[src/rtl/vec_mem_unit.sv]
// vec_mem_unit: VLD/VST memory-side executor. It moves one LANES x DW vector between the
// vector datapath and a word-addressed data memory, one lane per handshake. Optional feature macro: VMEM_TIMEOUT_EN.
module vec_mem_unit #(
    parameter int LANES   = 16,
    parameter int DW      = 16,
    parameter int AW      = 16,
    parameter int TIMEOUT = 255
) (
    input  logic                clk,
    input  logic                rst_n,
    input  logic                start,
    input  logic                op,
    input  logic [AW-1:0]       base_addr,
    input  logic [LANES*DW-1:0] st_data,
    output logic [LANES*DW-1:0] ld_data,
    output logic                busy,
    output logic                done,
    output logic                err,
    output logic                mem_re,
    output logic                mem_we,
    output logic [AW-1:0]       mem_addr,
    output logic [DW-1:0]       mem_wdata,
    input  logic [DW-1:0]       mem_rdata,
    input  logic                mem_ack
);
    localparam int LW = (LANES > 1) ? $clog2(LANES) : 1;
    localparam logic [LW-1:0] LAST_LANE = LW'(LANES - 1);

    typedef enum logic [1:0] {
        IDLE   = 2'd0,
        ACCESS = 2'd1,
        FINISH = 2'd2
    } state_t;

    if (TIMEOUT < 1) begin : g_timeout_chk
        $error("vec_mem_unit: TIMEOUT must be at least 1");
    end

    state_t              state_q, state_d;
    logic [LW-1:0]       lane_q, lane_d;
    logic                op_q, op_d;
    logic                re_q, re_d;
    logic                we_q, we_d;
    logic [AW-1:0]       addr_q, addr_d;
    logic [DW-1:0]       wdata_q, wdata_d;
    logic                done_q, done_d;
    logic [LANES*DW-1:0] ld_q, ld_d;

    logic [AW-1:0]       base_q;
    logic [LANES*DW-1:0] st_q;
    logic [LANES*DW-1:0] shadow_q, shadow_d;

    logic capture;
    logic req;
    logic req_ack;

`ifdef VMEM_TIMEOUT_EN
    localparam int TW = $clog2(TIMEOUT + 1);
    logic [TW-1:0] wait_q, wait_d;
    logic          err_q, err_d;
    logic          timeout;

    assign timeout = req && !mem_ack && (wait_q == TW'(TIMEOUT - 1));
`endif

    assign capture = (state_q == IDLE) && start;
    assign req     = re_q || we_q;
    assign req_ack = req && mem_ack;

    // The last lane is merged in so ld_data is complete in the same cycle as done.
    always_comb begin
        shadow_d = shadow_q;
        if (req_ack && !op_q) begin
            shadow_d[int'(lane_q)*DW +: DW] = mem_rdata;
        end
    end

    always_comb begin
        state_d = state_q;
        lane_d  = lane_q;
        op_d    = op_q;
        re_d    = re_q;
        we_d    = we_q;
        addr_d  = addr_q;
        wdata_d = wdata_q;
        done_d  = 1'b0;
        ld_d    = ld_q;
`ifdef VMEM_TIMEOUT_EN
        wait_d  = wait_q;
        err_d   = 1'b0;
`endif
        unique case (state_q)
            IDLE: begin
                if (start) begin
                    state_d = ACCESS;
                    lane_d  = '0;
                    op_d    = op;
                end
            end
            ACCESS: begin
                if (req_ack) begin
                    // Request drops for one cycle so every lane gets a fresh handshake.
                    re_d   = 1'b0;
                    we_d   = 1'b0;
                    lane_d = lane_q + 1'b1;
                    if (lane_q == LAST_LANE) begin
                        state_d = FINISH;
                        done_d  = 1'b1;
                        if (!op_q) begin
                            ld_d = shadow_d;
                        end
                    end
                end else if (!req) begin
                    re_d    = !op_q;
                    we_d    = op_q;
                    addr_d  = base_q + AW'(lane_q);
                    wdata_d = st_q[int'(lane_q)*DW +: DW];
`ifdef VMEM_TIMEOUT_EN
                    wait_d  = '0;
`endif
                end
`ifdef VMEM_TIMEOUT_EN
                else if (timeout) begin
                    re_d    = 1'b0;
                    we_d    = 1'b0;
                    state_d = FINISH;
                    done_d  = 1'b1;
                    err_d   = 1'b1;
                end else begin
                    wait_d = wait_q + 1'b1;
                end
`endif
            end
            FINISH: begin
                state_d = IDLE;
            end
            default: begin
                state_d = IDLE;
            end
        endcase
    end

    always_ff @(posedge clk or negedge rst_n) begin
        if (!rst_n) begin
            state_q <= IDLE;
            lane_q  <= '0;
            op_q    <= 1'b0;
            re_q    <= 1'b0;
            we_q    <= 1'b0;
            addr_q  <= '0;
            wdata_q <= '0;
            done_q  <= 1'b0;
            ld_q    <= '0;
        end else begin
            state_q <= state_d;
            lane_q  <= lane_d;
            op_q    <= op_d;
            re_q    <= re_d;
            we_q    <= we_d;
            addr_q  <= addr_d;
            wdata_q <= wdata_d;
            done_q  <= done_d;
            ld_q    <= ld_d;
        end
    end

    // Operand captures and the load shadow need no reset; they are always rewritten before use.
    always_ff @(posedge clk) begin
        if (capture) begin
            base_q <= base_addr;
            st_q   <= st_data;
        end
        shadow_q <= shadow_d;
    end

`ifdef VMEM_TIMEOUT_EN
    always_ff @(posedge clk or negedge rst_n) begin
        if (!rst_n) begin
            wait_q <= '0;
            err_q  <= 1'b0;
        end else begin
            wait_q <= wait_d;
            err_q  <= err_d;
        end
    end

    assign err = err_q;
`else
    assign err = 1'b0;
`endif

    assign ld_data   = ld_q;
    assign busy      = (state_q == ACCESS);
    assign done      = done_q;
    assign mem_re    = re_q;
    assign mem_we    = we_q;
    assign mem_addr  = addr_q;
    assign mem_wdata = wdata_q;

endmodule

[config.mk]
export PLATFORM = asap7
export DESIGN_NAME = vec_mem_unit
export DESIGN_NICKNAME = d
export VERILOG_FILES = /design/src/rtl/vec_mem_unit.sv
export SDC_FILE = /design/constraint.sdc
export NUM_CORES = 1
export LEC_CHECK = 0
export BUFFER_PORTS_ARGS = -buffer_cell BUFx2_ASAP7_75t_R
export CAP_MARGIN = 20
export CORE_MARGIN = 1.2
export CORE_UTILIZATION = 55
export CORNER = TC
export CTS_BUF_LIST = BUFx16f_ASAP7_75t_R
export DETAILED_ROUTE_END_ITERATION = 10
export GPL_TIMING_DRIVEN = 0
export PLACE_DENSITY = 0.79
export SYNTH_ARGS = -nofsm -noshare
export SYNTH_HDL_FRONTEND = slang
export SYNTH_SLANG_ARGS = --single-unit
export TNS_END_PERCENT = 50
[constraint.sdc]
# times in ps, capacitances in fF
create_clock -name clk -period 570 [get_ports clk]
set_clock_uncertainty 10 [all_clocks]
set_input_delay 57 -clock clk [delete_from_list [all_inputs] [get_ports clk]]
set_output_delay 57 -clock clk [all_outputs]
set_load 2 [all_outputs]
# [After elaboration in Yosys (flattened, before gate mapping)]
# Index checks and enable logic that the tools add are counted.
# Widths: inputs -> output; s select.
[totals] inputBits=293 register_bits=826 word_cells=56
[op_classes] addsub=3 reduce_logical=13 shifts=3 n_bitwise=3 eq_ne=6 mux=16
[op_table] op="$bwmux 256" count=1
[op_table] op="$mux 256" count=1
[op_table] op="$shift 16x33->256 const A" count=1
[op_table] op="$shiftx 16x33->256" count=1
[op_table] op="$shiftx 256x9->16" count=1
[op_table] op="$neg 8->33" count=1
[op_table] op="$add 16x4->16" count=1
[op_table] op="$reduce_and 3->1" count=3
[op_table] op="$mux 4" count=2
[op_table] op="$pmux 4 s2" count=1
[op_table] op="$mux 1" count=7
[op_table] op="$mux 2" count=3
[op_table] op="$ne 2x1->1 const B" count=3
[op_table] op="$add 4x1->4 const B" count=1
[op_table] op="$eq 4x4->1 const B" count=1
[op_table] op="$pmux 2 s2" count=1
[op_table] op="$reduce_and 2->1" count=2
[op_table] op="$reduce_and 4->1" count=1
[op_table] op="$logic_and 1x1->1" count=3
[op_table] op="$not 1->1" count=3
[op_table] op="$eq 2x1->1 const B" count=1
[op_table] op="$logic_not 2->1" count=1
[op_table] op="$ne 2x2->1 const B" count=1
[op_table] op="$reduce_bool 2->1" count=1
[op_table] op="2 further kinds" count=2

# [Logic depth before layout (Yosys ltp)]
# Gate-level depths: netlist of run 1.
[logic_depth] ltp_word=4 mapped_depth=11

# [Worst setup path after synthesis of run 1]
# Ideal clock, no wire load.
[synth_timing] path_kind="register to register" start="register lane_q[0]" end="register addr_q[13] (netlist: mem_addr[13])" path_stages_with_launch=12 n_path_buf=4 setup_slack_ps=138.4 required_ps=540.9 t_arrival_ps=402.5 cell_sequence="DFFASRHQNx1 > BUFx6f > BUFx2 > BUFx2 > BUFx2 > NOR2x1 > FAx1 > MAJx2 > MAJx2 > OR4x1 > XOR2x2 > AO21x1"
[synth_via] elab_chain_len=1
[synth_lines] element="from (decl)" line="40" source="logic [LW-1:0] lane_q, lane_d;"
[synth_lines] element="from (signal assigned)" line="156" source="lane_q <= lane_d;"
[synth_lines] element="$add 16x4->16" line="116" source="addr_d = base_q + AW'(lane_q);"
[synth_lines] element="to (signal assigned)" line="160" source="addr_q <= addr_d;"
[synth_lines] element="to (decl)" line="44" source="logic [AW-1:0] addr_q, addr_d;"
# Every way passes these cells.
# A chain may end at the register's enable or synchronous reset.

# [Worst setup path in the final report of run 1]
# Same ends and word-level chain as after synthesis.

==> results of run 1 <==
power breakdown:
part	switching, W	internal [W]
combinational	0.00157	0.00138
sequential	0.000345	0.00273
clock	0.000603	0.000554
total	0.00252	0.00466
cells in the final DEF, fill, tap and decap left out, drive strengths merged:
| cell | Yosys | routed |
|---|---|---|
| INV | 365 | 400 |
| AND2 | 161 | 161 |
| OR4 | 4 | 4 |
| BUF | 299 | 1425 |
| OAI21 | 187 | 187 |
| AND3 | 39 | 39 |
| OR2 | 20 | 20 |
| AND4 | 6 | 6 |
| AOI22 | 32 | 32 |
| AO32 | 18 | 18 |
| NOR2 | 319 | 319 |
| AO21 | 622 | 622 |
| DFFHQN | 512 | 512 |
| OR5 | 1 | 1 |
| TIEHI | 1 | 298 |
| TIELO | 1 | 1 |
| DFFASRHQN | 298 | 298 |
| AND5 | 3 | 3 |
| OA211 | 226 | 226 |
| NAND2 | 100 | 100 |
| AOI21 | 226 | 226 |
| XOR2 | 9 | 9 |
| AO22 | 1 | 1 |
| FA | 1 | 1 |
| OA21 | 48 | 48 |
| XNOR2 | 4 | 4 |
| MAJ | 2 | 2 |
| AO221 | 8 | 8 |
| OR3 | 41 | 41 |
through the flow:
step           instance area, sq um  setup TNS, ps  cells
6_report                        627              0   5293
5_1_grt                         627              0   5293
4_1_cts                         627              0   5290
3_5_place_dp                    575              0   4719
3_3_place_gp                    573         -13788   4716
2_1_floorplan                   522              0   3851
tightest hold or removal path, delay by kind of cell:
| family | cells | cell delay (ps) |
|---|---|---|
| compound gates | 1 | 20 |
| buf+inv | 2 | 34 |
cell families (layout without fill, tap and decap cells):
| family | after synthesis | in the layout | share of synthesized area [%] |
|---|---|---|---|
| and+or+nand+nor | 694 | 694 | 12.1 |
| buffers and inverters | 664 | 1825 | 8.01 |
| adders and majority gates | 3 | 3 | 0.0916 |
| xor gates and xnor gates | 13 | 13 | 0.409 |
| AOI/OAI and AO/OA | 1368 | 1368 | 27.9 |
| DFF | 810 | 810 | 51.5 |
| other | 2 | 299 | 0.0172 |
per-layer routing:
| layer | track usage (%) | part of all wire [%] |
|---|---|---|
| M6 | 0 | 0.027 |
| M7 | 0 | 0 |
| M2 | 33.5 | 31 |
| M4 | 5.28 | 14 |
| M3 | 34.3 | 51 |
| M5 | 3.84 | 4.2 |
how the worst max path moves through the flow:
stage | slack [ps] | cells past startpoint | to | from
3_3_place_gp | -78 | 1 | ld_data[130]$_DFFE_PN0P_ | rst_n
4_1_cts | 82 | 11 | mem_addr[13]$_DFFE_PN0P_ | lane_q[0]$_DFFE_PN0P_
6_report | 76 | 11 | mem_addr[13]$_DFFE_PN0P_ | lane_q[0]$_DFFE_PN0P_
2_1_floorplan | 138 | 11 | mem_addr[13]$_DFFE_PN0P_ | lane_q[0]$_DFFE_PN0P_
3_5_place_dp | 83 | 11 | mem_addr[13]$_DFFE_PN0P_ | lane_q[0]$_DFFE_PN0P_
5_1_grt | 66 | 11 | mem_addr[13]$_DFFE_PN0P_ | lane_q[0]$_DFFE_PN0P_
layout make-up:
type                    count  share of cell area (%)
tie cells                 299                    2.08
repair buffers           1082                    12.8
well taps                 281                    1.31
clock inverters            35                   0.390
inverters                 365                    2.54
flip-flops and latches    810                    41.8
plain buffers             299                    3.96
multi-input cells        2078                    32.9
clock buffers              44                    2.25
state kept, by name, indices dropped and copies added, names as in the netlist, 2 cells and up:
signal	cells
mem_addr	16
state_q	2
base_q	16
st_q	256
shadow_q	240
ld_data	256
lane_q	4
mem_wdata	16
==> flow_summary.json, run 1 <==
{
  "netlist_top_cells_area": "DFFHQNx1 29%, DFFASRHQNx1 22%, AO21x1 10%, NOR2x1 5.5%, AOI21x1 5.2%",
  "io_pins": 586,
  "clock.fmax_ghz": 2.03,
  "cts-root-buf": "BUFx16f",
  "gp_congestion": 0.603,
  "crit_path_end_kind": "flop",
  "required_ps": 624,
  "grt_pass1_wl_microns": 21100,
  "wl_m2_microns": 4550,
  "drt_first_pass_iters": 4,
  "clk_path_buf_depth": 3,
  "portBuffers": 584,
  "r2r-end": "mem_addr[13]$_DFFE_PN0P_",
  "drv_cap": 0,
  "fp.dieW_microns": 32.8,
  "drc": 0,
  "n_antenna_cell": 0,
  "numCtsBuffers": 43,
  "syn_area_per_cell_sq_um": 0.143,
  "cp_data_arrival_time_ps": 547,
  "vias": 39900,
  "multi_input_area_sq_um": 206,
  "layout_setup_ws_ps": 76.4,
  "leakage_nw": 552,
  "die_area_sq_um": 1080,
  "dp_hpwl_microns": 10600,
  "hp-start": "st_data[226]",
  "wl_m4_microns": 2000,
  "power_density_nw_per_um2": 11500,
  "max-slew-margin-rel_pct": 39.0,
  "vdd_ir_drop_max_uv": 4430,
  "post-route-util_pct": 68.4,
  "hold_depth": 3,
  "finalHoldViolations": 0,
  "rsz0062_at_grt": "false",
  "gr-usage-all-layers_pct": 15.8,
  "path_buf_inv": 4,
  "cts_tree": "done",
  "post_drt_wl_per_cell_microns": 2.77,
  "yosysWarningCount": 1,
  "crit_path_top_delay_cell": "DFFASRHQNx1",
  "cts_htree_levels": 2,
  "routed_wl_microns": 14700,
  "grt_max_degree": 87,
  "setup_violations": 0,
  "pre_cts_slack_ps": 83.4,
  "num-fill-cells": 4371,
  "netlist_area_sq_um": 509,
  "clk_latency_ps": 88,
  "ant_nets": 0,
  "fin_crit_ps": 494,
  "yosys.cell_count.top_type": "AO21x1",
  "vias_per_cell": 7.53,
  "slew_violations": 0,
  "final-seq-area_sq_um": 262,
  "worstReg2RegStart": "lane_q[0]$_DFFE_PN0P_",
  "syn_inst": 3554,
  "cts_setup_buffers": 0,
  "critical-path-top-delay-family": "buffers and inverters",
  "ctsHoldBuffers": 492,
  "outcome": "completed",
  "reg2reg_depth": 11,
  "path_common_cell": "BUFx2",
  "ys_seq_elements": 810,
  "critPathLaunchType": "flop",
  "ys_async_sr_fraction_pct": 36.8,
  "yosys.area.top_type": "DFFHQNx1",
  "path_class": "reg2reg",
  "path_cells": "BUFx6f > BUFx2 > BUFx2 > BUFx2 > NOR2x1 > FAx1 > MAJx2 > MAJx2 > OR4x1 > XOR2x2 > AO21x1",
  "post-route-period-util_pct": 86.6,
  "seq_area_frac_synth_pct": 51.5,
  "fin_nets": 5272,
  "synthDistinctLibCells": 39,
  "drive_gt1_share_pct": 38.7,
  "synthTopCellsByCount": "610 x AO21x1, 512 x DFFHQNx1, 365 x INVx1, 318 x NOR2x1, 298 x DFFASRHQNx1",
  "synthFlopType": "DFFHQNx1",
  "p_total_w": 0.00719,
  "first_global_vias": 35700,
  "drtIter0Drc": 1019,
  "whs_endpoint": "st_q[226]$_DFFE_PP_",
  "worst_pin_slew_ps": 195,
  "die_y_microns": 32.8,
  "rows": 112,
  "coreArea_sq_um": 918,
  "hold_class": "in2reg",
  "hold_slack_ps": 4.35,
  "gr-total-overflow": 0,
  "rrSetupSlack_ps": 76,
  "path_max_fanout": 10,
  "area_delta_synth_final_pct": 23.1,
  "dr_wl_m3_microns": 7490,
  "yosys.area.top_type_share_pct": 29.3,
  "clkSinkCount": 810,
  "clkTransAtPathRegs_ps": 18,
  "critical-path-max-stage-delay_ps": 68,
  "start_util_pct": 55.5
}
Note: power is estimated with default switching activity, not from simulation.
==> inputs of run 2 (changes only) <==
==> constraint.sdc (replaced) <==
# times in ps, capacitances in fF
create_clock -name clk -period 570 [get_ports clk]
set_clock_uncertainty 10 [all_clocks]
set_input_delay 0 -clock clk [delete_from_list [all_inputs] [get_ports clk]]
set_output_delay 0 -clock clk [all_outputs]
set_load 2 [all_outputs]
==> run 2 against run 1 <==
Net effect: total power is 10% higher; clock power hardly changed; setup slack worse by 5.3 ps; worst hold slack worse by 3.3 ps; critical path depth stayed put; core utilization is 7.2 points higher; highest routed layer is now M7; critical endpoint unchanged; die area stayed put; final cell count is 17% higher; combinational power is 23% higher; clock-buffer cell count stayed put; via count is 21% higher.
==> flow_summary.json, run 2 (synthesized netlist as in run 1, its figures left out) <==
{
  "outcome": "completed",
  "cp_data_arrival_time_ps": 556,
  "required_ps": 627,
  "vdd_ir_drop_max_uv": 4500,
  "clk_latency_ps": 84,
  "max-slew-margin-rel_pct": 31.7,
  "dp_hpwl_microns": 10600,
  "drt_first_pass_iters": 4,
  "leakage_nw": 619,
  "final_common_cell": "BUFx2",
  "path_buf_inv": 4,
  "cts_tree": "done",
  "post-route-util_pct": 75.5,
  "die_area_sq_um": 1080,
  "path_depth": 11,
  "drtIter0Drc": 1441,
  "gp_congestion": 0.603,
  "vias_per_cell": 7.78,
  "hold_class": "in2reg",
  "grt_pass1_wl_microns": 23300,
  "start_util_pct": 55.5,
  "rows": 112,
  "setup_violations": 0,
  "coreArea_sq_um": 918,
  "crit_path_end_kind": "flop",
  "fin_nets": 6176,
  "cts_setup_buffers": 0,
  "dp_cells": 4719,
  "crit_path_top_delay_cell": "DFFASRHQNx1",
  "switching_share_pct": 36.9,
  "p_comb_share_pct": 45.7,
  "numCtsBuffers": 43,
  "n_antenna_cell": 0,
  "reg2reg_depth": 11,
  "power_density_nw_per_um2": 11400,
  "critical-path-top-delay-family": "buffers and inverters",
  "portBuffers": 584,
  "routed_wl_microns": 19000,
  "drc": 0,
  "p_total_w": 0.00792,
  "finalHoldViolations": 0,
  "critical-path-max-stage-delay_ps": 68,
  "post-route-period-util_pct": 87.5,
  "clock.fmax_ghz": 2.00,
  "clkSinkCount": 810,
  "path_class": "reg2reg",
  "clk_path_buf_depth": 3,
  "power_switching_w": 0.00292,
  "worst_pin_slew_ps": 219,
  "drive_gt1_share_pct": 48.1,
  "clkTransAtPathRegs_ps": 18,
  "final_area_sq_um": 693,
  "drv_cap": 0,
  "final_cell_mix": "2177 x BUFx2, 610 x AO21x1, 512 x DFFHQNx1",
  "fin_crit_ps": 499,
  "rsz0062_at_grt": "false",
  "post_drt_wl_per_cell_microns": 3.07,
  "path_cells": "BUFx6f > BUFx2 > BUFx2 > BUFx2 > NOR2x1 > FAx1 > MAJx2 > MAJx2 > OR4x1 > XOR2x2 > AO21x1",
  "vias": 48200,
  "first_global_vias": 39400,
  "io_pins": 586,
  "gr-usage-all-layers_pct": 17.3,
  "cts_htree_levels": 2,
  "area_delta_synth_final_pct": 36.1,
  "critPathLaunchType": "flop",
  "path_max_fanout": 10,
  "gr-total-overflow": 0,
  "power_frac_seq_pct": 39.5,
  "slew_violations": 0,
  "path_common_cell": "BUFx2",
  "cts-root-buf": "BUFx16f",
  "fp.dieW_microns": 32.8,
  "stdcell_count": 6197,
  "grt_max_degree": 87,
  "hold_depth": 6,
  "die_y_microns": 32.8,
  "hold_slack_ps": 1.07,
  "ctsHoldBuffers": 961,
  "p_clk_share_pct": 14.9,
  "dpl-instance-area_sq_um": 575,
  "p_int_w": 0.00500,
  "ant_nets": 0
}
-- run 2: changes by cell type in the layout (fill, tap and decap cells not counted) --
cell / previous run / this run
BUFx2: 1273 / 2177
-- run 2: power groups by stage --
stage	Combinational, W	Sequential (W)	Clock (W)
after floorplan	0.00229	0.00308	0
after global placement	0.00281	0.00312	0
after detailed placement	0.00284	0.00312	0
after CTS	0.00328	0.00307	0.00115
after global routing	0.00366	0.00314	0.00120
final	0.00362	0.00312	0.00118
-- run 2: tightest hold or removal path: cells and delay by family --
kind            cells  cell delay [ps]
compound gates      1               21
buf+inv             5               88
-- run 2: per-layer routing --
layer / track usage, % / wire length [microns]
M2: 35.7 / 4920
M3: 38.0 / 9480
M4: 5.22 / 2790
M5: 5.55 / 1760
M6: 0 / 38
M7: 0 / 23
-- run 2: final timing paths --
kind | start | to | slack [ps]
worst max-delay path | lane_q[0]$_DFFE_PN0P_ | mem_addr[13]$_DFFE_PN0P_ | 71
worst min-delay path | st_data[168] | st_q[168]$_DFFE_PP_ | 1
worst max register to register | lane_q[0]$_DFFE_PN0P_ | mem_addr[13]$_DFFE_PN0P_ | 71
worst min register to register | shadow_q[65]$_DFF_P_ | shadow_q[65]$_DFF_P_ | 41
max in group asynchronous | rst_n | ld_data[56]$_DFFE_PN0P_ | 299
min in group asynchronous | rst_n | mem_addr[3]$_DFFE_PN0P_ | 23
-- run 2: through the flow --
stage	TNS, ps	setup WS (ps)
CTS	0	82.3
global placement	-1556	-20.8
finish	0	71.2
detailed placement	0	83.4
floorplan	0	138
global route	0	65.7
-- run 2: area by class of cell --
cell class              count  area [sq um]
repair buffers           1986           146
clock inverters            35          2.45
flip-flops and latches    810           262
inverters                 365          16.0
fillers                  3626           224
multi-input cells        2078           206
well taps                 281          8.19
plain buffers             299          24.8
tie cells                 299          13.1
clock buffers              44          14.1
==> inputs of run 3 (changes only) <==
--- a/config.mk
+++ b/config.mk
@@ -5,6 +5,7 @@
 export SDC_FILE = /design/constraint.sdc
 export NUM_CORES = 1
 export LEC_CHECK = 0
+export ABC_AREA = 1
 export BUFFER_PORTS_ARGS = -buffer_cell BUFx2_ASAP7_75t_R
 export CAP_MARGIN = 20
 export CORE_MARGIN = 1.2
==> run 3 against run 2 <==
Net effect: the run now ends with negative hold slack unresolved; clock-buffer cell count rose by 4; combinational power down 9.1%; worst hold slack lost 2.0 ps; global-route usage shrank 0.67 points; non-clock buffer count is 88 lower; critical path type unchanged; critical endpoint is now mem_wdata[6]$_DFFE_PN0P_; largest power group unchanged.
==> flow_summary.json, run 3 <==
{
  "n_antenna_cell": 0,
  "final_cell_mix": "2096 x BUFx2, 595 x NOR2x1, 512 x DFFHQNx1",
  "power_density_nw_per_um2": 11400,
  "crit_path_end_kind": "flop",
  "drt_first_pass_iters": 4,
  "vias": 44700,
  "yosys.area.top_type_share_pct": 29.9,
  "fp.dieW_microns": 32.5,
  "die_area_sq_um": 1060,
  "final_common_cell": "BUFx2",
  "grt_use_m4_pct": 5.67,
  "post_cts_resized": 0,
  "post-route-period-util_pct": 69.8,
  "hold_slack_ps": -0.913,
  "clk_path_buf_depth": 3,
  "num-fill-cells": 3493,
  "synthDistinctLibCells": 37,
  "leakage_nw": 595,
  "setup_violations": 0,
  "routed_wl_microns": 17300,
  "gp_congestion": 0.597,
  "grt.m2_usage_pct": 35.4,
  "syn_area_per_cell_sq_um": 0.143,
  "cts_tree": "done",
  "grt_pass1_wl_microns": 22200,
  "cts-root-buf": "BUFx16f",
  "yosys.area.top_type": "DFFHQNx1",
  "coreArea_sq_um": 892,
  "violations": "negative hold slack",
  "clkTransAtPathRegs_ps": 20,
  "post_drt_wl_per_cell_microns": 2.83,
  "dp_hpwl_microns": 9910,
  "path_class": "reg2reg",
  "synthSimpleGateAreaFrac_pct": 15.7,
  "outcome": "finished, violations left",
  "clock.fmax_ghz": 2.51,
  "first_global_vias": 37300,
  "synthFlopType": "DFFHQNx1",
  "syn_inst": 3496,
  "synth_compound_gate_area_share_pct": 23.3,
  "cp_data_arrival_time_ps": 446,
  "critPathLaunchType": "flop",
  "portBuffers": 584,
  "synthXorXnorAreaFrac_pct": 0.161,
  "rows": 110,
  "busiest_layer": "M2",
  "die_y_microns": 32.5,
  "vias_per_cell": 7.33,
  "hold_class": "in2reg",
  "ys_seq_elements": 810,
  "netlist_area_sq_um": 499,
  "grt_max_degree": 91,
  "seq_area_frac_synth_pct": 52.6,
  "yosys.cell_count.top_type": "NOR2x1",
  "synth_comb_area_leader": "compound AO/OA/AOI/OAI gates",
  "path_max_fanout": 10,
  "start_util_pct": 55.9,
  "area_delta_synth_final_pct": 36.5,
  "stdcell_count": 6107,
  "yosysWarningCount": 1,
  "gr-total-overflow": 0,
  "fin_nets": 6092,
  "rsz0062_at_grt": "false",
  "clk_latency_ps": 87,
  "drtIter0Drc": 1061,
  "synthTopCellsByCount": "595 x NOR2x1, 512 x DFFHQNx1, 483 x AO21x1, 447 x INVx1, 298 x DFFASRHQNx1",
  "gr-usage-m3_pct": 35.2,
  "gr-usage-all-layers_pct": 16.7,
  "vdd_ir_drop_max_uv": 4720,
  "synth_fa_ha_area_share_pct": 0.0409,
  "dp_cells": 4656,
  "max-slew-margin-rel_pct": 28.4,
  "ant_nets": 0,
  "fin_crit_ps": 398,
  "ctsHoldBuffers": 947,
  "numCtsBuffers": 42,
  "drive_gt1_share_pct": 45.3,
  "netlist_top_cells_area": "DFFHQNx1 30%, DFFASRHQNx1 23%, NOR2x1 10%, AO21x1 8.5%, INVx1 3.9%",
  "drv_cap": 0,
  "io_pins": 586,
  "slew_violations": 0,
  "finalHoldViolations": 4,
  "required_ps": 618,
  "cts_setup_buffers": 0,
  "ys_async_sr_fraction_pct": 36.8,
  "drc": 0,
  "cts_htree_levels": 2,
  "worst_pin_slew_ps": 229,
  "clkSinkCount": 810
}
run 3: changes by cell type in the layout (fill, tap and decap cells not counted), sizes merged, moves of 32 or more:
cell | before | now
INV | 400 | 491
OA22 | 0 | 32
OA211 | 226 | 0
OAI21 | 187 | 150
OA21 | 48 | 176
OAI22 | 0 | 100
BUF | 2329 | 2245
OR3 | 41 | 4
NOR2 | 319 | 599
AO21 | 622 | 567
AND2 | 161 | 56
NAND2 | 100 | 160
AOI21 | 226 | 70
run 3: stage by stage:
stage	util, %	worst slack, ps	area (sq um)	power (W)	setup TNS (ps)
floorplan	-	244	512	0.00534	0
global placement	63.1	-27.2	562	0.00591	-1512
detailed placement	63.2	191	564	0.00594	0
CTS	72.9	188	650	0.00746	0
global route	76.4	171	681	0.00790	0
finish	76.4	172	681	0.00778	0
run 3: cells by family (layout without fill, tap and decap cells):
group,after synthesis,after routing
compound gates,1114,1114
simple gates,866,866
flops,810,810
buf+inv,698,2736
xor+xnor,5,5
other cells,2,299
fa+ha+maj,1,1
run 3: path summary, 6_finish.rpt:
check	to	slack, ps	from	depth (start not counted)
min in group asynchronous	ld_data[182]$_DFFE_PN0P_	10	rst_n	5
max reg2reg	mem_wdata[6]$_DFFE_PN0P_	172	lane_q[1]$_DFFE_PN0P_	9
min	st_q[9]$_DFFE_PP_	-0.9	st_data[9]	6
max	mem_wdata[6]$_DFFE_PN0P_	172	lane_q[1]$_DFFE_PN0P_	9
min reg2reg	shadow_q[149]$_DFF_P_	42	shadow_q[149]$_DFF_P_	1
max in group asynchronous	ld_data[73]$_DFFE_PN0P_	276	rst_n	7
run 3: layout make-up:
| cell class | count | area (sq um) | share of cell area [%] |
|---|---|---|---|
| inverters | 462 | 20.4 | 3.00 |
| tie cells | 299 | 13.1 | 1.92 |
| flip-flops and latches | 810 | 262 | 38.5 |
| clock buffers | 48 | 15.4 | 2.26 |
| plain buffers | 236 | 20.3 | 2.98 |
| clock inverters | 29 | 1.74 | 0.255 |
| repair buffers | 1961 | 144 | 21.2 |
| well taps | 276 | 8.05 | 1.18 |
| multi-input cells | 1986 | 196 | 28.7 |
run 3: critical path: stages, from the launching register on:
cell and delay [ps]:
DFFASRHQNx1 85, INVx2 29, NOR2x1 14, INVx1 20
BUFx2 47, BUFx2 56, OAI22x1 24, OA21x2 31
NOR3x1 21, AOI22x1 21
run 3: layer usage:
metal / routed length [microns] / vias up
M1: - / 15400
M2: 5020 / 23100
M3: 8420 / 5104
M4: 2510 / 1077
M5: 1250 / 34
M6: 29 / 14
M7: 33 / -
run 3: power by group:
part / internal [W] / switching [W] / total (W)
combinational: 0.00160 / 0.00170 / 0.00329
sequential: 0.00278 / 0.000507 / 0.00328
clock: 0.000594 / 0.000605 / 0.00120
